The PDK used here is ASAP7 with modified .lib files: the timing, capacitance and power values were changed, while the .lef, .gds and wire RC files are unchanged. All results below are for the modified .lib, and differ from what the original PDK gives.

[src/rtl/uart_rx_fifo.sv]
// Receive-side frame buffer behind the UART receiver.
// Captures {stop_err, parity_err, p_data} on each rising edge of valid_data into a
// circular FIFO, and offers a registered pop port plus occupancy, overflow and error-count status.
module uart_rx_fifo #(
    parameter int unsigned DEPTH    = 8,
    parameter int unsigned ADDR_W   = 3,
    parameter bit          DROP_ERR = 1'b0
) (
    input  logic              clk2,
    input  logic              rst,
    input  logic [7:0]        p_data,
    input  logic              valid_data,
    input  logic              parity_err,
    input  logic              stop_err,
    input  logic              rd_en,
    output logic [7:0]        rd_data,
    output logic              rd_perr,
    output logic              rd_serr,
    output logic              rd_valid,
    output logic              empty,
    output logic              full,
    output logic [ADDR_W:0]   count,
    output logic              ovf,
    input  logic              ovf_clr,
    output logic [7:0]        err_cnt
);

    localparam logic [ADDR_W:0]   CntOne  = (ADDR_W + 1)'(1);
    localparam logic [ADDR_W:0]   CntFull = (ADDR_W + 1)'(DEPTH);
    localparam logic [ADDR_W-1:0] PtrOne  = ADDR_W'(1);

    logic [9:0]        mem_q [DEPTH];
    logic [ADDR_W-1:0] wr_ptr_q, wr_ptr_d;
    logic [ADDR_W-1:0] rd_ptr_q, rd_ptr_d;
    logic [ADDR_W:0]   count_q, count_d;
    logic              valid_q;
    logic              ovf_q, ovf_d;
    logic [7:0]        err_cnt_q, err_cnt_d;
    logic [9:0]        rd_entry_q, rd_entry_d;
    logic              rd_valid_q;

    logic cap, ferr, wr, rd_acc, wr_acc, empty_w, full_w;

    assign empty_w = (count_q == '0);
    assign full_w  = (count_q == CntFull);

    // Capture/accept decode and next-state for pointers, occupancy and status.
    always_comb begin
        cap    = valid_data & ~valid_q;
        ferr   = parity_err | stop_err;
        wr     = cap & ~(DROP_ERR & ferr);
        rd_acc = rd_en & ~empty_w;
        // A read in the same cycle frees a slot, so a full FIFO can still take the write.
        wr_acc = wr & (~full_w | rd_acc);

        wr_ptr_d   = wr_acc ? wr_ptr_q + PtrOne : wr_ptr_q;
        rd_ptr_d   = rd_acc ? rd_ptr_q + PtrOne : rd_ptr_q;
        rd_entry_d = rd_acc ? mem_q[rd_ptr_q] : rd_entry_q;

        count_d = count_q;
        unique case ({wr_acc, rd_acc})
            2'b10:   count_d = count_q + CntOne;
            2'b01:   count_d = count_q - CntOne;
            default: count_d = count_q;
        endcase

        // Set has priority over clear.
        ovf_d = ovf_q;
        if (wr & ~wr_acc) begin
            ovf_d = 1'b1;
        end else if (ovf_clr) begin
            ovf_d = 1'b0;
        end

        err_cnt_d = err_cnt_q;
        if (cap & ferr & (err_cnt_q != 8'hFF)) begin
            err_cnt_d = err_cnt_q + 8'd1;
        end
    end

    // Control and status state.
    always_ff @(posedge clk2 or posedge rst) begin
        if (rst) begin
            wr_ptr_q   <= '0;
            rd_ptr_q   <= '0;
            count_q    <= '0;
            valid_q    <= 1'b0;
            ovf_q      <= 1'b0;
            err_cnt_q  <= '0;
            rd_entry_q <= '0;
            rd_valid_q <= 1'b0;
        end else begin
            wr_ptr_q   <= wr_ptr_d;
            rd_ptr_q   <= rd_ptr_d;
            count_q    <= count_d;
            valid_q    <= valid_data;
            ovf_q      <= ovf_d;
            err_cnt_q  <= err_cnt_d;
            rd_entry_q <= rd_entry_d;
            rd_valid_q <= rd_acc;
        end
    end

    // Storage array; contents are don't-care after reset.
    always_ff @(posedge clk2) begin
        if (wr_acc) begin
            mem_q[wr_ptr_q] <= {stop_err, parity_err, p_data};
        end
    end

    assign rd_data  = rd_entry_q[7:0];
    assign rd_perr  = rd_entry_q[8];
    assign rd_serr  = rd_entry_q[9];
    assign rd_valid = rd_valid_q;
    assign empty    = empty_w;
    assign full     = full_w;
    assign count    = count_q;
    assign ovf      = ovf_q;
    assign err_cnt  = err_cnt_q;

endmodule
[config.mk]
export PLATFORM = asap7
export DESIGN_NAME = uart_rx_fifo
export DESIGN_NICKNAME = d
export VERILOG_FILES = /design/src/rtl/uart_rx_fifo.sv
export SDC_FILE = /design/constraint.sdc
export NUM_CORES = 1
export LEC_CHECK = 0
export ABC_AREA = 1
export BUFFER_PORTS_ARGS = -buffer_cell BUFx2_ASAP7_75t_R
export CAP_MARGIN = 25
export CORE_MARGIN = 0.5
export CORE_UTILIZATION = 62
export CORNER = WC
export CTS_BUF_LIST = BUFx8_ASAP7_75t_R
export DETAILED_ROUTE_END_ITERATION = 16
export PLACE_DENSITY = 0.83
export SLEW_MARGIN = 25
export SYNTH_ARGS = -nofsm -noshare
export SYNTH_HDL_FRONTEND = slang
export SYNTH_SLANG_ARGS = --single-unit
export WC_NLDM_LIB_FILES = /design/modified/asap7sc7p5t_AO_RVT_SS_nldm_211120.lib /design/modified/asap7sc7p5t_INVBUF_RVT_SS_nldm_220122.lib /design/modified/asap7sc7p5t_OA_RVT_SS_nldm_211120.lib /design/modified/asap7sc7p5t_SIMPLE_RVT_SS_nldm_211120.lib /design/modified/asap7sc7p5t_SEQ_RVT_SS_nldm_220123.lib
[constraint.sdc]
# times in ps, capacitances in fF
create_clock -name clk2 -period 343 [get_ports clk2]
set_clock_uncertainty 15 [all_clocks]
set_input_delay 51.45 -clock clk2 [delete_from_list [all_inputs] [get_ports clk2]]
set_output_delay 51.45 -clock clk2 [all_outputs]
set_load 1 [all_outputs]
[asap7_excerpts/config.mk]
# Excerpt of asap7/config.mk
# The design's config.mk overrides what is set with ?=.
export DONT_USE_CELLS          = *x1p*_ASAP7* *xp*_ASAP7*
export DONT_USE_CELLS          += SDF* ICG*
export IO_PLACER_H             ?= M4
export IO_PLACER_V             ?= M5
export PLACE_DENSITY ?= 0.60
export MIN_ROUTING_LAYER       ?= M2
export MIN_CLK_ROUTING_LAYER   ?= M4
export MAX_ROUTING_LAYER       ?= M7
[asap7_excerpts/tech.lef]
# Excerpt of asap7/lef/asap7_tech_1x_201209.lef
LAYER M2
  TYPE ROUTING ;
  DIRECTION HORIZONTAL ;
  WIDTH 0.018 ;
  PITCH 0.045 0.036 ;
END M2
LAYER M3
  TYPE ROUTING ;
  DIRECTION VERTICAL ;
  PITCH 0.036 ;
  WIDTH 0.018 ;
END M3
LAYER M4
  TYPE ROUTING ;
  DIRECTION HORIZONTAL ;
  PITCH 0.048 ;
  WIDTH 0.024 ;
END M4
LAYER M5
  TYPE ROUTING ;
  DIRECTION VERTICAL ;
  PITCH 0.048 ;
  WIDTH 0.024 ;
END M5
LAYER M6
  TYPE ROUTING ;
  DIRECTION HORIZONTAL ;
  PITCH 0.064 ;
  WIDTH 0.032 ;
END M6
LAYER M7
  TYPE ROUTING ;
  DIRECTION VERTICAL ;
  PITCH 0.064 ;
  WIDTH 0.032 ;
  TYPE ROUTING ;
  DIRECTION VERTICAL ;
END M7
# Excerpt of asap7/lef/asap7sc7p5t_28_R_1x_220121a.lef
SITE asap7sc7p5t
  CLASS CORE ;
  SIZE 0.054 BY 0.270 ;
END asap7sc7p5t
[asap7_excerpts/setRC.tcl]
# Excerpt of asap7/setRC.tcl
# kohm/um and fF/um, for estimates until the routed wires are extracted.
set_layer_rc -layer M2 -resistance 4.62311E-02 -capacitance 1.84542E-01
set_layer_rc -layer M3 -resistance 3.63251E-02 -capacitance 1.53955E-01
set_layer_rc -layer M4 -resistance 2.03083E-02 -capacitance 1.89434E-01
set_layer_rc -layer M5 -resistance 1.93005E-02 -capacitance 1.71593E-01
set_layer_rc -layer M6 -resistance 1.18619E-02 -capacitance 1.76146E-01
set_layer_rc -layer M7 -resistance 1.25311E-02 -capacitance 1.47030E-01
set_wire_rc -signal -resistance 3.23151E-02 -capacitance 1.73323E-01
set_wire_rc -clock -resistance 5.13971E-02 -capacitance 1.44549E-01
[asap7_excerpts/modified/cells.lib]
/* Modified .lib (not the original ASAP7 values) */
/* Excerpt of the modified library that the flow read. It holds, for a selection of cell families,
   the type with the most instances after synthesis of the first run. Some cells of the worst setup
   path after layout of the first run are included. Some of that path's arcs have their delay table,
   with only the index points near the path's slews and loads. The other tables are samples, cut to
   their first index points. Units and nominal conditions, the same in each file, are given once.
   Other cells, attributes and tables are omitted. */
/* /design/modified/asap7sc7p5t_AO_RVT_SS_nldm_211120.lib (modified) */
library (asap7sc7p5t_AO_RVT_SS_nldm_211120) {
  delay_model : table_lookup;
  capacitive_load_unit (1,ff);
  leakage_power_unit : "1pW";
  time_unit : "1ps";
  voltage_unit : "1V";
  input_threshold_pct_fall : 50;
  input_threshold_pct_rise : 50;
  nom_voltage : 0.63;
  output_threshold_pct_fall : 50;
  output_threshold_pct_rise : 50;
  slew_lower_threshold_pct_fall : 10;
  slew_lower_threshold_pct_rise : 10;
  slew_upper_threshold_pct_fall : 90;
  slew_upper_threshold_pct_rise : 90;
  lu_table_template (delay_template_7x7_x1) {
    variable_1 : input_net_transition;
    variable_2 : total_output_net_capacitance;
  }
  power_lut_template (power_template_7x7_x1) {
    variable_1 : input_transition_time;
    variable_2 : total_output_net_capacitance;
  }
  cell (AO21x1_ASAP7_75t_R) {
    area : 0.08748;
    leakage_power () {
      value : 1084.99;
    }
    pin (Y) {
      direction : output;
      function : "(A1 * A2) + (B)";
      internal_power () {
        related_pin : "B";
        when : "(!A1 * !A2)";
        rise_power (power_template_7x7_x1) {
          index_1 ("5, 10");
          index_2 ("0.72, 1.44, 2.88");
          values ( \
            "0.0866958, 0.0895398, 0.0917133", \
            "0.0841845, 0.0871386, 0.0895174" \
          );
        }
      }
    }
    pin (A1) {
      direction : input;
      capacitance : 0.540231;
    }
    pin (A2) {
      direction : input;
      capacitance : 0.554665;
    }
    pin (B) {
      direction : input;
      capacitance : 0.555598;
    }
  }
  cell (AOI21x1_ASAP7_75t_R) {
    area : 0.11664;
    pin (Y) {
      direction : output;
      function : "(!A1 * !B) + (!A2 * !B)";
      timing () {
        related_pin : "A2";
        timing_sense : negative_unate;
        timing_type : combinational;
        cell_rise (delay_template_7x7_x1) {
          index_1 ("10, 20, 40");
          index_2 ("5.76, 11.52");
          values ( \
            "28.0201, 49.1456", \
            "29.5516, 50.6799", \
            "32.4781, 53.6739" \
          );
        }
      }
    }
    pin (A1) {
      direction : input;
      capacitance : 1.08092;
    }
    pin (A2) {
      direction : input;
      capacitance : 0.92962;
    }
    pin (B) {
      direction : input;
      capacitance : 1.11967;
    }
  }
}
/* /design/modified/asap7sc7p5t_INVBUF_RVT_SS_nldm_220122.lib (modified) */
library (asap7sc7p5t_INVBUF_RVT_SS_nldm_211120) {
  lu_table_template (delay_template_7x7_x1) {
    variable_1 : input_net_transition;
    variable_2 : total_output_net_capacitance;
  }
  cell (BUFx2_ASAP7_75t_R) {
    area : 0.0729;
    leakage_power () {
      value : 1603.02;
    }
    pin (Y) {
      direction : output;
      function : "A";
    }
    pin (A) {
      direction : input;
      capacitance : 0.52676;
    }
  }
  cell (BUFx3_ASAP7_75t_R) {
    area : 0.08748;
    pin (Y) {
      direction : output;
      function : "A";
      timing () {
        related_pin : "A";
        timing_sense : positive_unate;
        timing_type : combinational;
        cell_rise (delay_template_7x7_x1) {
          index_1 ("20, 40");
          index_2 ("23.04, 46.08, 92.16");
          values ( \
            "47.27, 78.3619, 140.43", \
            "51.518, 82.6182, 144.691" \
          );
        }
      }
    }
    pin (A) {
      direction : input;
      capacitance : 0.611215;
    }
  }
  cell (INVx1_ASAP7_75t_R) {
    area : 0.04374;
    leakage_power () {
      value : 381.865;
    }
    pin (Y) {
      direction : output;
      function : "!A";
      timing () {
        related_pin : "A";
        timing_sense : negative_unate;
        timing_type : combinational;
        cell_fall (delay_template_7x7_x1) {
          index_1 ("80, 160");
          index_2 ("0.72, 1.44");
          values ( \
            "19.8642, 26.449", \
            "26.8806, 35.9732" \
          );
        }
      }
    }
    pin (A) {
      direction : input;
      capacitance : 0.61928;
    }
  }
}
/* /design/modified/asap7sc7p5t_OA_RVT_SS_nldm_211120.lib (modified) */
library (asap7sc7p5t_OA_RVT_SS_nldm_211120) {
  lu_table_template (delay_template_7x7_x1) {
    variable_1 : input_net_transition;
    variable_2 : total_output_net_capacitance;
  }
  cell (OAI21x1_ASAP7_75t_R) {
    area : 0.11664;
    leakage_power () {
      value : 1030.97;
    }
    pin (Y) {
      direction : output;
      function : "(!A1 * !A2) + (!B)";
      timing () {
        related_pin : "A1";
        timing_sense : negative_unate;
        timing_type : combinational;
        cell_rise (delay_template_7x7_x1) {
          index_1 ("5, 10");
          index_2 ("0.72, 1.44");
          values ( \
            "10.1251, 13.2582", \
            "11.0703, 14.1885" \
          );
        }
      }
    }
    pin (A1) {
      direction : input;
      capacitance : 0.915134;
    }
    pin (A2) {
      direction : input;
      capacitance : 0.778187;
    }
    pin (B) {
      direction : input;
      capacitance : 1.03913;
    }
  }
}
/* /design/modified/asap7sc7p5t_SIMPLE_RVT_SS_nldm_211120.lib (modified) */
library (asap7sc7p5t_SIMPLE_RVT_SS_nldm_211120) {
  lu_table_template (delay_template_7x7_x1) {
    variable_1 : input_net_transition;
    variable_2 : total_output_net_capacitance;
  }
  power_lut_template (power_template_7x7_x1) {
    variable_1 : input_transition_time;
    variable_2 : total_output_net_capacitance;
  }
  cell (AND3x1_ASAP7_75t_R) {
    area : 0.08748;
    leakage_power () {
      value : 964.992;
    }
    pin (Y) {
      direction : output;
      function : "(A * B * C)";
      timing () {
        related_pin : "A";
        timing_sense : positive_unate;
        timing_type : combinational;
        cell_rise (delay_template_7x7_x1) {
          index_1 ("5, 10, 20");
          index_2 ("0.72, 1.44");
          values ( \
            "28.1558, 33.2778", \
            "29.2186, 34.3104", \
            "31.6548, 36.7615" \
          );
        }
      }
    }
    pin (A) {
      direction : input;
      capacitance : 0.603535;
    }
    pin (B) {
      direction : input;
      capacitance : 0.562246;
    }
    pin (C) {
      direction : input;
      capacitance : 0.561377;
    }
  }
  cell (FAx1_ASAP7_75t_R) {
    area : 0.20412;
    leakage_power () {
      value : 2414.22;
    }
    pin (CON) {
      direction : output;
      function : "(!A * !B) + (!A * !CI) + (!B * !CI)";
      timing () {
        related_pin : "A";
        timing_sense : negative_unate;
        timing_type : combinational;
        cell_rise (delay_template_7x7_x1) {
          index_1 ("5, 10");
          index_2 ("0.72, 1.44, 2.88");
          values ( \
            "15.9633, 21.0701, 31.1979", \
            "16.8957, 22.0182, 32.1702" \
          );
        }
      }
    }
    pin (SN) {
      direction : output;
      function : "(A * B * !CI) + (A * !B * CI) + (!A * B * CI) + (!A * !B * !CI)";
    }
    pin (A) {
      direction : input;
      capacitance : 1.59735;
    }
    pin (B) {
      direction : input;
      capacitance : 1.74778;
    }
    pin (CI) {
      direction : input;
      capacitance : 1.32629;
    }
  }
  cell (NAND2x1_ASAP7_75t_R) {
    area : 0.08748;
    leakage_power () {
      value : 866.915;
    }
    pin (Y) {
      direction : output;
      function : "(!A) + (!B)";
      internal_power () {
        related_pin : "B";
        rise_power (power_template_7x7_x1) {
          index_1 ("5, 10, 20");
          index_2 ("0.72, 1.44, 2.88");
          values ( \
            "0.233799, 0.241112, 0.246432", \
            "0.224197, 0.233354, 0.239696", \
            "0.216741, 0.22168, 0.230926" \
          );
        }
      }
    }
    pin (A) {
      direction : input;
      capacitance : 1.04514;
    }
    pin (B) {
      direction : input;
      capacitance : 1.04462;
    }
  }
  cell (NAND2x2_ASAP7_75t_R) {
    area : 0.1458;
    pin (Y) {
      direction : output;
      function : "(!A) + (!B)";
      timing () {
        related_pin : "A";
        timing_sense : negative_unate;
        timing_type : combinational;
        cell_rise (delay_template_7x7_x1) {
          index_1 ("40, 80");
          index_2 ("1.44, 2.88, 5.76");
          values ( \
            "15.3391, 18.4848, 23.9607", \
            "20.6088, 24.94, 31.9942" \
          );
        }
      }
    }
    pin (A) {
      direction : input;
      capacitance : 2.02408;
    }
    pin (B) {
      direction : input;
      capacitance : 2.15937;
    }
  }
  cell (NOR2x1_ASAP7_75t_R) {
    area : 0.08748;
    leakage_power () {
      value : 1000.87;
    }
    pin (Y) {
      direction : output;
      function : "(!A * !B)";
      timing () {
        related_pin : "B";
        timing_sense : negative_unate;
        timing_type : combinational;
        cell_rise (delay_template_7x7_x1) {
          index_1 ("20, 40, 80");
          index_2 ("0.72, 1.44");
          values ( \
            "12.0551, 15.5104", \
            "14.96, 19.6092", \
            "18.5539, 24.6686" \
          );
        }
      }
    }
    pin (A) {
      direction : input;
      capacitance : 0.855587;
    }
    pin (B) {
      direction : input;
      capacitance : 0.869645;
    }
  }
  cell (TIEHIx1_ASAP7_75t_R) {
    area : 0.04374;
    leakage_power () {
      value : 0.609401;
    }
    pin (H) {
      direction : output;
      function : "1";
    }
  }
  cell (XOR2x2_ASAP7_75t_R) {
    area : 0.16038;
    leakage_power () {
      value : 1711.6;
    }
    pin (Y) {
      direction : output;
      function : "(A * !B) + (!A * B)";
      timing () {
        related_pin : "A";
        timing_sense : positive_unate;
        timing_type : combinational;
        when : "!B";
        cell_rise (delay_template_7x7_x1) {
          index_1 ("5, 10, 20");
          index_2 ("1.44, 2.88, 5.76");
          values ( \
            "21.3818, 25.3338, 32.1433", \
            "22.3246, 26.2682, 33.0728", \
            "23.9487, 27.8922, 34.6858" \
          );
        }
      }
    }
    pin (A) {
      direction : input;
      capacitance : 0.965871;
    }
    pin (B) {
      direction : input;
      capacitance : 1.02732;
    }
  }
}
/* /design/modified/asap7sc7p5t_SEQ_RVT_SS_nldm_220123.lib (modified) */
library (asap7sc7p5t_SEQ_RVT_SS_nldm_220123) {
  lu_table_template (delay_template_7x7) {
    variable_1 : input_net_transition;
    variable_2 : total_output_net_capacitance;
  }
  power_lut_template (passive_power_template_7x1) {
    variable_1 : input_transition_time;
  }
  cell (DFFASRHQNx1_ASAP7_75t_R) {
    area : 0.37908;
    pin (QN) {
      direction : output;
      function : "IQN";
      timing () {
        related_pin : "CLK";
        timing_sense : non_unate;
        timing_type : rising_edge;
        cell_fall (delay_template_7x7) {
          index_1 ("10, 20");
          index_2 ("2.88, 5.76");
          values ( \
            "61.335, 73.2459", \
            "63.4711, 75.3872" \
          );
        }
      }
    }
    pin (CLK) {
      direction : input;
      capacitance : 0.464361;
    }
    pin (D) {
      direction : input;
      capacitance : 0.564758;
    }
    pin (RESETN) {
      direction : input;
      capacitance : 0.753307;
    }
    pin (SETN) {
      direction : input;
      capacitance : 1.09826;
    }
    ff (IQN,IQNN) {
      clear : "!SETN";
      clocked_on : "CLK";
      next_state : "!D";
      preset : "!RESETN";
    }
  }
  cell (DFFHQNx1_ASAP7_75t_R) {
    area : 0.2916;
    leakage_power () {
      value : 1479.67;
    }
    pin (QN) {
      direction : output;
      function : "IQN";
    }
    pin (CLK) {
      direction : input;
      capacitance : 0.477903;
      internal_power () {
        when : "(!D * !QN)";
        fall_power (passive_power_template_7x1) {
          index_1 ("5, 10");
          values ( \
            "0.406172, 0.404279" \
          );
        }
      }
    }
    pin (D) {
      direction : input;
      capacitance : 0.561457;
    }
    ff (IQN,IQNN) {
      clocked_on : "CLK";
      next_state : "!D";
    }
  }
}
The following results are with the modified .lib, not the original.
# The excerpt's cells in the synthesized netlist of the first run
[synth_cells_by_type]
columns = ["cell", "n", "area_um2"]
rows = [
  ["AO21x1", 148, 12.947],
  ["NAND2x1", 104, 9.098],
  ["DFFHQNx1", 80, 23.328],
  ["NAND2x2", 67, 9.769],
  ["INVx1", 36, 1.575],
  ["BUFx2", 32, 2.333],
  ["DFFASRHQNx1", 31, 11.751],
  ["OAI21x1", 28, 3.266],
  ["NOR2x1", 20, 1.750],
  ["XOR2x2", 15, 2.406],
  ["AOI21x1", 12, 1.400],
  ["AND3x1", 7, 0.612],
  ["BUFx3", 3, 0.262],
  ["FAx1", 1, 0.204],
  ["TIEHIx1", 1, 0.044],
  ["types not in the excerpt (14)", 51, 6.401],
  ["total", 636, 87.145],
]

# Worst setup path after layout of the first run, arc by arc
# Extracted parasitics: loads include the wires, and delays are computed at the effective capacitance, not at the whole load.
[layout_path_start]
path_type = "register -> register"
launch_clock_arrival_ps = 48.4
[layout_path_arcs]
columns = ["cell", "arc", "edge_in_out", "input_wire_delay_ps", "input_slew_ps", "load_cap_fF", "cell_delay_ps"]
rows = [
  ["DFFASRHQNx1", "CLK->QN", "rise->fall", 0.0, 18.7, 5.34, 73.1],
  ["NAND2x2", "A->Y", "fall->rise", 0.5, 49.9, 4.33, 22.9],
  ["NOR2x2", "A->Y", "rise->fall", 0.3, 27.5, 2.98, 17.5],
  ["AOI21x1", "A2->Y", "fall->rise", 0.1, 18.4, 9.51, 42.3],
  ["INVx1", "A->Y", "rise->fall", 1.8, 86.6, 1.12, 24.2],
  ["NOR2x1", "B->Y", "fall->rise", 0.1, 25.8, 1.30, 16.0],
  ["BUFx3", "A->Y", "rise->rise", 0.1, 23.6, 23.32, 39.4],
  ["AO21x1", "A1->Y", "rise->rise", 16.5, 95.3, 2.27, 29.9],
  ["NAND2x2", "A->Y", "rise->fall", 0.3, 23.8, 0.71, 7.6],
]
[layout_capture]
arrival_time_ps = 341.0
required_time_ps = 373.1
path_slack_ps = 32.1

The following results are with the modified .lib, not the original.
==> results of run 1 <==
-- worst reg2reg max path, stage by stage (launching register included) --
cell	delay (ps)
DFFASRHQNx1	73
NAND2x2	23
NOR2x2	18
AOI21x1	42
INVx1	26
NOR2x1	16
BUFx3	40
AO21x1	46
NAND2x2	8
-- repair_timing --
item,CTS,global route
hold endpoints to repair,1,0
resized for setup,0,0
hold buffers,1,0
-- cell type report --
type	instances	area share
multi-input cells	432	0.488
flip-flops and latches	111	0.377
repair buffers	66	0.0537
well taps	86	0.0269
inverters	40	0.0196
clock buffers	9	0.0169
tie cells	31	0.0146
clock inverters	6	0.00329
-- cell usage after synthesis, drive strengths merged --
| master | n | area [µm²] |
|---|---|---|
| DFFASRHQN | 31 | 11.8 |
| OAI22 | 10 | 1.46 |
| FA | 1 | 0.204 |
| AND2 | 2 | 0.175 |
| AOI21 | 12 | 1.40 |
| BUF | 52 | 4.74 |
| OAI21 | 28 | 3.27 |
| OA21 | 1 | 0.102 |
| DFFHQN | 80 | 23.3 |
| AO21 | 155 | 13.7 |
| AO32 | 1 | 0.117 |
| NOR2 | 22 | 2.04 |
| NAND3 | 3 | 0.481 |
| NAND2 | 171 | 18.9 |
| INV | 40 | 1.82 |
| AND3 | 7 | 0.612 |
| NOR3 | 2 | 0.321 |
| AOI211 | 2 | 0.350 |
| TIEHI | 1 | 0.0437 |
| XOR2 | 15 | 2.41 |
-- cell families after synthesis --
logic type | after synthesis | share of synthesized area
flops | 111 | 0.403
fa+ha+maj | 1 | 0.00234
simple gates | 207 | 0.258
buf+inv | 92 | 0.0753
other cells | 1 | 0.000502
xor+xnor | 15 | 0.0276
compound gates | 209 | 0.234
-- sequential cells by signal, summed over array words and instances, names as in the netlist --
name        count
wr_ptr_q        3
count           4
rd_entry_q     10
valid_q         1
rd_ptr_q        3
err_cnt         8
mem_q          80
ovf             1
rd_valid        1
-- metal layers --
metal  global-route usage  vias to the layer above  share of wire
M7                      0                        -              0
M6                      0                        0              0
M5                 0.0310                        0          0.025
M4                 0.0183                       48          0.096
M3                  0.260                      325           0.52
M2                  0.286                     3032           0.35
M1                      -                     2129              -
-- through the flow --
stage | instance area [µm²] | setup WS [ps] | hold slack [ps] | power (mW) | instances
2_1_floorplan | 88.5 | 76.1 | 25.5 | 1.46 | 666
3_3_place_gp | 91.2 | 47.5 | 27.7 | 1.55 | 765
3_5_place_dp | 91.2 | 42.7 | 28.1 | 1.56 | 765
4_1_cts | 93.1 | 40.6 | 6.12 | 1.72 | 781
5_1_grt | 93.1 | 23.5 | 5.65 | 1.79 | 781
6_report | 93.1 | 32.1 | 7.00 | 1.72 | 781
-- placed cells by master, fill, tap and decap left out --
master       synthesis  routed
AOI21x1             12      12
NAND2x1            104     104
NAND2x2             67      67
DFFHQNx1            80      80
INVx3                1       2
OA21x2               1       1
AND2x2               2       2
NOR3x1               2       2
INVx1               36      40
OAI21x1             28      28
FAx1                 1       1
AO32x1               1       1
NAND3x1              3       3
INVx2                3       4
OAI22x1             10      10
BUFx2               32      61
NOR2x1              20      20
TIEHIx1              1      31
BUFx3                3       3
BUFx8                0       9
XOR2x2              15      15
AO21x1             148     148
AND3x1               7       7
NOR2x2               2       2
AOI211x1             2       2
BUFx6f               9       2
DFFASRHQNx1         31      31
AO21x2               7       7
-- path summary, 6_finish.rpt --
path / endpoint / cells past startpoint / slack, ps
max in group asynchronous: wr_ptr_q[0] / 3 / 239
worst min register to register: mem_q[1][6] / 1 / 28
min in group asynchronous: rd_entry_q[2] / 3 / 45
worst min-delay path: valid_q / 2 / 7
worst max-delay path: mem_q[4][0] / 8 / 32
worst max register to register: mem_q[4][0] / 8 / 32
-- power by group through the flow --
stage               clock [mW]  combinational (mW)  sequential (mW)
floorplan                    0               0.853            0.608
global placement             0               0.924            0.622
detailed placement           0               0.937            0.627
CTS                      0.166               0.939            0.620
global route             0.175               0.980            0.630
finish                   0.166               0.939            0.619
==> results.yml, run 1 <==
run_status:
  status: "finished clean"
logic_synthesis:
  synth_area_um2: 87.1
  synth_cell_types: 29
  synth-seq-cells: 111
  yosysWarnings: 1
  ys_seq_area_frac: 0.403
  postSynthAreaPerCell_um2: 0.137
  syn_inst: 636
pwr:
  power.leakage_nw: 574
  p_int_mw: 1.05
  sw_frac_of_total: 0.389
  power_frac_seq: 0.359
  net-switching-power_uw: 670
  clkPwrFrac: 0.096
  comb_power_share: 0.545
  ir_drop_v: 0.00727
  p_per_area_mw_per_mm2: 18500
floorplanning:
  initial_utilization: 0.638
  core_um2: 137
  pin_count: 41
  rows: 43
  die_h_um: 12.9
  fp.dieArea_um2: 165
  fp.dieW_um: 12.9
detailed_routing:
  vias: 5534
  wl_m3_um: 811
  first_iter_violations: 120
  drt-wirelength-per-cell_um: 1.98
  via_per_inst: 7.09
  wl_m2_um: 546
  drtAntennaViolNets: 0
  dr.pass1.iters: 4
  drt_drc_violations_left: 0
  routed_wl_mm: 1.55
  wl_m4_um: 148
clock_network:
  cts_max_level: 3
  clk_latency_ps: 49
  tritoncts: "built"
  cts_buffer_depth: 2
  cts_buffers: 9
  path_clk_slew_ps: 19
  cts_root_buf: "BUFx8"
  cts_setup_buffers: 0
  cts.sinks: 111
timing:
  maxSlewViolCount: 0
  rsz0062_at_grt: "no"
  fmax_mhz: 3220
  post-route-min-period_ps: 311
  hold_violations: 0
  tightest_slew_ps: 170
  fin_tns_setup_ps: 0
  finalCritPeriodShare: 0.906
  slew_headroom: 0.469
  final-setup-viol-count: 0
critical_path:
  cp-end-kind: "flip-flop"
  crit_slowest_cell: "DFFASRHQNx1"
  arrival_ps: 341
  critPathBufInv: 2
  rr_startpoint: "count[1]"
  path_cells: "NAND2x2 -> NOR2x2 -> AOI21x1 -> INVx1 -> NOR2x1 -> BUFx3 -> AO21x1 -> NAND2x2"
  cp_max_fo: 30
  start_kind: "flip-flop"
  slowest_delay_ps: 73
  crit_path_frequent_cell: "NAND2x2"
  critPathKind: "flip-flop to flip-flop"
  required_ps: 373
  critical_path.startpoint: "count[1]"
  cp_top_family: "flip-flops"
global_route:
  grt_overflow: 0
  grt_pass1_wl_mm: 2.56
  track_usage: 0.123
  grt_pass1_vias: 5312
  grt_max_degree: 43
flow_run:
  cap_violations: 0
layout:
  syn_to_final_growth_pct: 6.84
  fillers: 677
  drive_above_1_share: 0.252
  fin_util: 0.681
  regArea_um2: 35.1
  multi_input_area_um2: 45.5
  diodes: 0
  nNetsFinal: 707
place:
  place.gp.congestion: 0.528
  dp_hpwl_mm: 1.08
  io_buffers: 40
hold_path:
  min_from: "valid_data"
  hold_class: "primary input to flip-flop"
Power figures use the tool's default switching activity.
==> inputs of run 2 (changes only) <==
- CORE_UTILIZATION: 62 -> 61
- CTS_BUF_LIST: BUFx8_ASAP7_75t_R -> unset
- PLACE_DENSITY: 0.83 -> 0.82
- SKIP_LAST_GASP: unset -> 1
The following results are with the modified .lib, not the original.
==> run 2 against run 1 <==
Effect of this change:
- clock power down 7%
- power shrank 0.67%
- largest power group unchanged
- clock-buffer cell count rose by 5
- first-iteration DRC count fell by 11%
- sequential power is essentially flat
- critical path depth down 1
- design area fell by 0.30%
- fmax decreased by 0.81%
- cell count rose by 0.26%
- via count is 0.20% lower
- combinational power is essentially flat
==> results.yml, run 2 (same netlist as run 1, synthesis figures left out) <==
layout:
  drive_above_1_share: 0.258
  top_register: "mem_q"
  final_cell_mix: "AO21x1, NAND2x1, DFFHQNx1"
  diodes: 0
  syn_to_final_growth_pct: 6.52
  largest_reg_flops: 80
  nNetsFinal: 706
  layout_commonest_cell: "AO21x1"
  fillers: 715
timing:
  tightest_slew_ps: 153
  fin_tns_setup_ps: 0
  finalCritPeriodShare: 0.914
  fmax_mhz: 3190
  slew_headroom: 0.523
  post-route-min-period_ps: 313
  hold_violations: 0
  final-setup-viol-count: 0
  rsz0062_at_grt: "no"
  maxSlewViolCount: 0
  layout_setup_ws_ps: 29.6
critical_path:
  arrival_ps: 347
  start_kind: "flip-flop"
  cp-end-kind: "flip-flop"
  endpoint: "mem_q[0][5]"
  cp_max_fo: 12
  critPathKind: "flip-flop to flip-flop"
  reg2reg_depth: 7
  r2r_end: "mem_q[0][5]"
  critical_path.startpoint: "count[1]"
  rr_startpoint: "count[1]"
  reg2reg_slack_ps: 30
  required_ps: 377
detailed_routing:
  drt_drc_violations_left: 0
  via_per_inst: 7.05
  routed_wl_mm: 1.55
  drt-wirelength-per-cell_um: 1.98
  first_iter_violations: 107
  vias: 5523
  dr.pass1.iters: 2
  drtAntennaViolNets: 0
clock_network:
  cts_buffer_depth: 2
  cts.sinks: 111
  cts_setup_buffers: 0
  cts_root_buf: "BUFx4"
  cts_max_level: 3
  clk_latency_ps: 61
  path_clk_slew_ps: 31
  tritoncts: "built"
  cts_buffers: 9
place:
  io_buffers: 40
  place.gp.congestion: 0.553
  pre_cts_slack_ps: 34.9
  dp_hpwl_mm: 1.08
floorplanning:
  initial_utilization: 0.617
  rows: 44
  core_um2: 141
  fp.dieW_um: 13.0
  pin_count: 41
  die_h_um: 13.0
  fp.dieArea_um2: 168
global_route:
  grt_pass1_wl_mm: 2.49
  grt_overflow: 0
  track_usage: 0.119
  grt_pass1_vias: 5137
  grt_max_degree: 41
pwr:
  power.leakage_nw: 565
  p_per_area_mw_per_mm2: 18400
  ir_drop_v: 0.00474
run_status:
  status: "finished clean"
flow_run:
  cap_violations: 0
hold_path:
  hold_class: "primary input to flip-flop"
[run 2: how the worst min path moves through the flow]
stage	from	to	slack (ps)	cells after the start
2_1_floorplan	valid_data	valid_q	26	0
3_3_place_gp	mem_q[1][4]	mem_q[1][4]	28	1
3_5_place_dp	mem_q[1][1]	mem_q[1][1]	29	1
4_1_cts	ovf_clr	ovf	6	4
5_1_grt	ovf_clr	ovf	4	4
6_report	ovf_clr	ovf	7	4
[run 2: final cells by class]
type,instances,area (µm²),area share
tie,31,1.36,0.0146
timing repair buffer,65,4.88,0.0526
clock inverter,2,0.160,0.00173
inverter,40,1.82,0.0196
clock buffer,14,1.50,0.0162
multi-input combinational,432,45.5,0.490
tap,88,2.57,0.0276
sequential,111,35.1,0.378
[run 2: layer usage]
layer / wire [µm] / global-route usage
M6: 0 / 0
M3: 794 / 0.245
M5: 28 / 0.0232
M7: 0 / 0
M4: 149 / 0.0328
M2: 577 / 0.279
[run 2: worst max-delay path, stage by stage, from the launching register on]
cell and delay (ps):
DFFASRHQNx1 76, NAND2x2 23, NOR2x2 18, AOI21x1 47, AND3x1 48, BUFx2 42, NAND2x1 19, NAND2x2 9
[run 2: metrics by stage]
stage / instances / power, mW / hold slack, ps / instance area [µm²] / util
2_1_floorplan: 666 / 1.46 / 25.5 / 88.5 / -
3_3_place_gp: 764 / 1.55 / 28.3 / 91.0 / 0.644
3_5_place_dp: 764 / 1.56 / 28.7 / 91.0 / 0.644
4_1_cts: 783 / 1.71 / 6.28 / 92.8 / 0.658
5_1_grt: 783 / 1.77 / 4.26 / 92.8 / 0.658
6_report: 783 / 1.71 / 7.23 / 92.8 / 0.658
[run 2: repair_timing]
action,CTS,global route
hold buffers,3,0
endpoints found under the hold margin,2,0
endpoints found under the setup margin,0,0
gates resized for setup,0,0
[run 2: power breakdown]
group | switching [mW] | internal, mW | leakage, nW
registers | 0.107 | 0.513 | 151
logic | 0.466 | 0.471 | 391
clock network | 0.101 | 0.0546 | 22.2
total | 0.673 | 1.04 | 565
==> inputs of run 3 (changes only) <==
- PLACE_DENSITY: 0.82 -> unset
- PLACE_DENSITY_LB_ADDON: unset -> 0.3
The following results are with the modified .lib, not the original.
==> run 3 against run 2 <==
Effect of this change:
- register-to-register slack gained 6 ps
- clock-buffer cell count shrank 1
- global-route usage is 0.21 points higher
- design area hardly changed
- via count decreased by 1.6%
- first-iteration DRC count is 1.9% higher
- sequential power barely moved
- power is 0.54% lower
- critical path depth is the same
- sequential share of layout area is essentially flat
- combinational power shrank 0.7%
==> results.yml, run 3 (same netlist as run 1, synthesis figures left out) <==
run_status:
  status: "finished clean"
layout:
  nNetsFinal: 706
  top_register: "mem_q"
  fin_util: 0.657
  final_cell_mix: "AO21x1, NAND2x1, DFFHQNx1"
  largest_reg_flops: 80
  fillers: 748
  multi_input_area_um2: 45.5
  diodes: 0
  final_cells: 783
  syn_to_final_growth_pct: 6.42
  regArea_um2: 35.1
  drive_above_1_share: 0.258
  layout_commonest_cell: "AO21x1"
detailed_routing:
  vias: 5434
  drt_drc_violations_left: 0
  routed_wl_mm: 1.55
  drt-wirelength-per-cell_um: 1.98
  dr.pass1.iters: 4
  drtAntennaViolNets: 0
  first_iter_violations: 109
  via_per_inst: 6.94
critical_path:
  cp-end-kind: "flip-flop"
  path_cells: "NAND2x2 -> NOR2x2 -> AOI21x1 -> NAND2x2 -> NOR2x2 -> NAND2x1 -> OAI21x1"
  critPathKind: "flip-flop to flip-flop"
  cp_max_fo: 19
  arrival_ps: 338
  required_ps: 374
  crit_slowest_cell: "DFFASRHQNx1"
  start_kind: "flip-flop"
  slowest_delay_ps: 75
pwr:
  ir_drop_v: 0.00547
  p_per_area_mw_per_mm2: 18400
  power.leakage_nw: 563
floorplanning:
  die_h_um: 13.0
  core_um2: 141
  fp.dieW_um: 13.0
  pin_count: 41
  initial_utilization: 0.617
  fp.dieArea_um2: 168
  rows: 44
place:
  dp_hpwl_mm: 1.07
  post-place-cells: 764
  place.gp.congestion: 0.540
  io_buffers: 40
clock_network:
  cts_buffers: 9
  cts_max_level: 3
  clk_latency_ps: 60
  path_clk_slew_ps: 30
  tritoncts: "built"
  cts.sinks: 111
  cts_resized: 0
  cts_buffer_depth: 2
  cts_root_buf: "BUFx4"
timing:
  hold_violations: 0
  fmax_mhz: 3260
  finalCritPeriodShare: 0.895
  fin_tns_setup_ps: 0
  tightest_slew_ps: 154
  maxSlewViolCount: 0
  post-route-min-period_ps: 307
  rsz0062_at_grt: "no"
  slew_headroom: 0.518
  hold_ws_ps: 8.01
  final-setup-viol-count: 0
global_route:
  grt_pass1_wl_mm: 2.52
  track_usage: 0.121
  grt_max_degree: 41
  grt_overflow: 0
  grt_pass1_vias: 5192
hold_path:
  hold_class: "primary input to flip-flop"
flow_run:
  cap_violations: 0
-- run 3: final cells by class --
type | count | share of cell area
tie | 31 | 0.0146
clock inverter | 3 | 0.00204
sequential | 111 | 0.378
clock buffer | 13 | 0.0157
timing repair buffer | 65 | 0.0519
tap | 88 | 0.0277
multi-input combinational | 432 | 0.490
inverter | 40 | 0.0197
-- run 3: final timing paths --
| kind | startpoint | end | slack, ps | cells past startpoint |
|---|---|---|---|---|
| worst max register to register | count[1] | mem_q[1][4] | 36 | 7 |
| max in group asynchronous | rst | rd_entry_q[3] | 250 | 3 |
| worst min-delay path | ovf_clr | ovf | 8 | 4 |
| worst min register to register | mem_q[1][8] | mem_q[1][8] | 28 | 1 |
| min in group asynchronous | rst | ovf | 31 | 3 |
| worst max-delay path | count[1] | mem_q[1][4] | 36 | 7 |
-- run 3: timing repair --
item | 4_1_cts | 5_1_grt
endpoints found under the hold margin | 2 | 0
setup buffers | 0 | 0
setup endpoints to repair | 0 | 0
hold buffers | 3 | 0
-- run 3: worst max-delay path: cells and delay by family (launching register included) --
| kind | cells | cell delay, ps |
|---|---|---|
| flops | 1 | 75 |
| compound gates | 2 | 55 |
| simple gates | 5 | 138 |
-- run 3: report_power, final --
part	switching, mW	leakage, nW	internal, mW
registers	0.108	151	0.513
logic	0.460	389	0.469
clock network	0.0970	22.0	0.0547
-- run 3: layer usage --
layer | vias to the layer above | track usage | share of wire | wire length (µm)
M1 | 2128 | - | - | -
M2 | 2962 | 0.280 | 0.37 | 576
M3 | 305 | 0.258 | 0.51 | 796
M4 | 39 | 0.0188 | 0.090 | 139
M5 | 0 | 0.0310 | 0.023 | 36
M6 | 0 | 0 | 0 | 0
M7 | - | 0 | 0 | 0
-- run 3: through the flow --
step	setup WS, ps	total power, mW	area [µm²]
6_report	36.0	1.70	92.7
5_1_grt	22.9	1.76	92.7
4_1_cts	36.1	1.71	92.7
3_5_place_dp	38.1	1.56	90.9
3_3_place_gp	40.5	1.54	90.9
2_1_floorplan	76.1	1.46	88.5
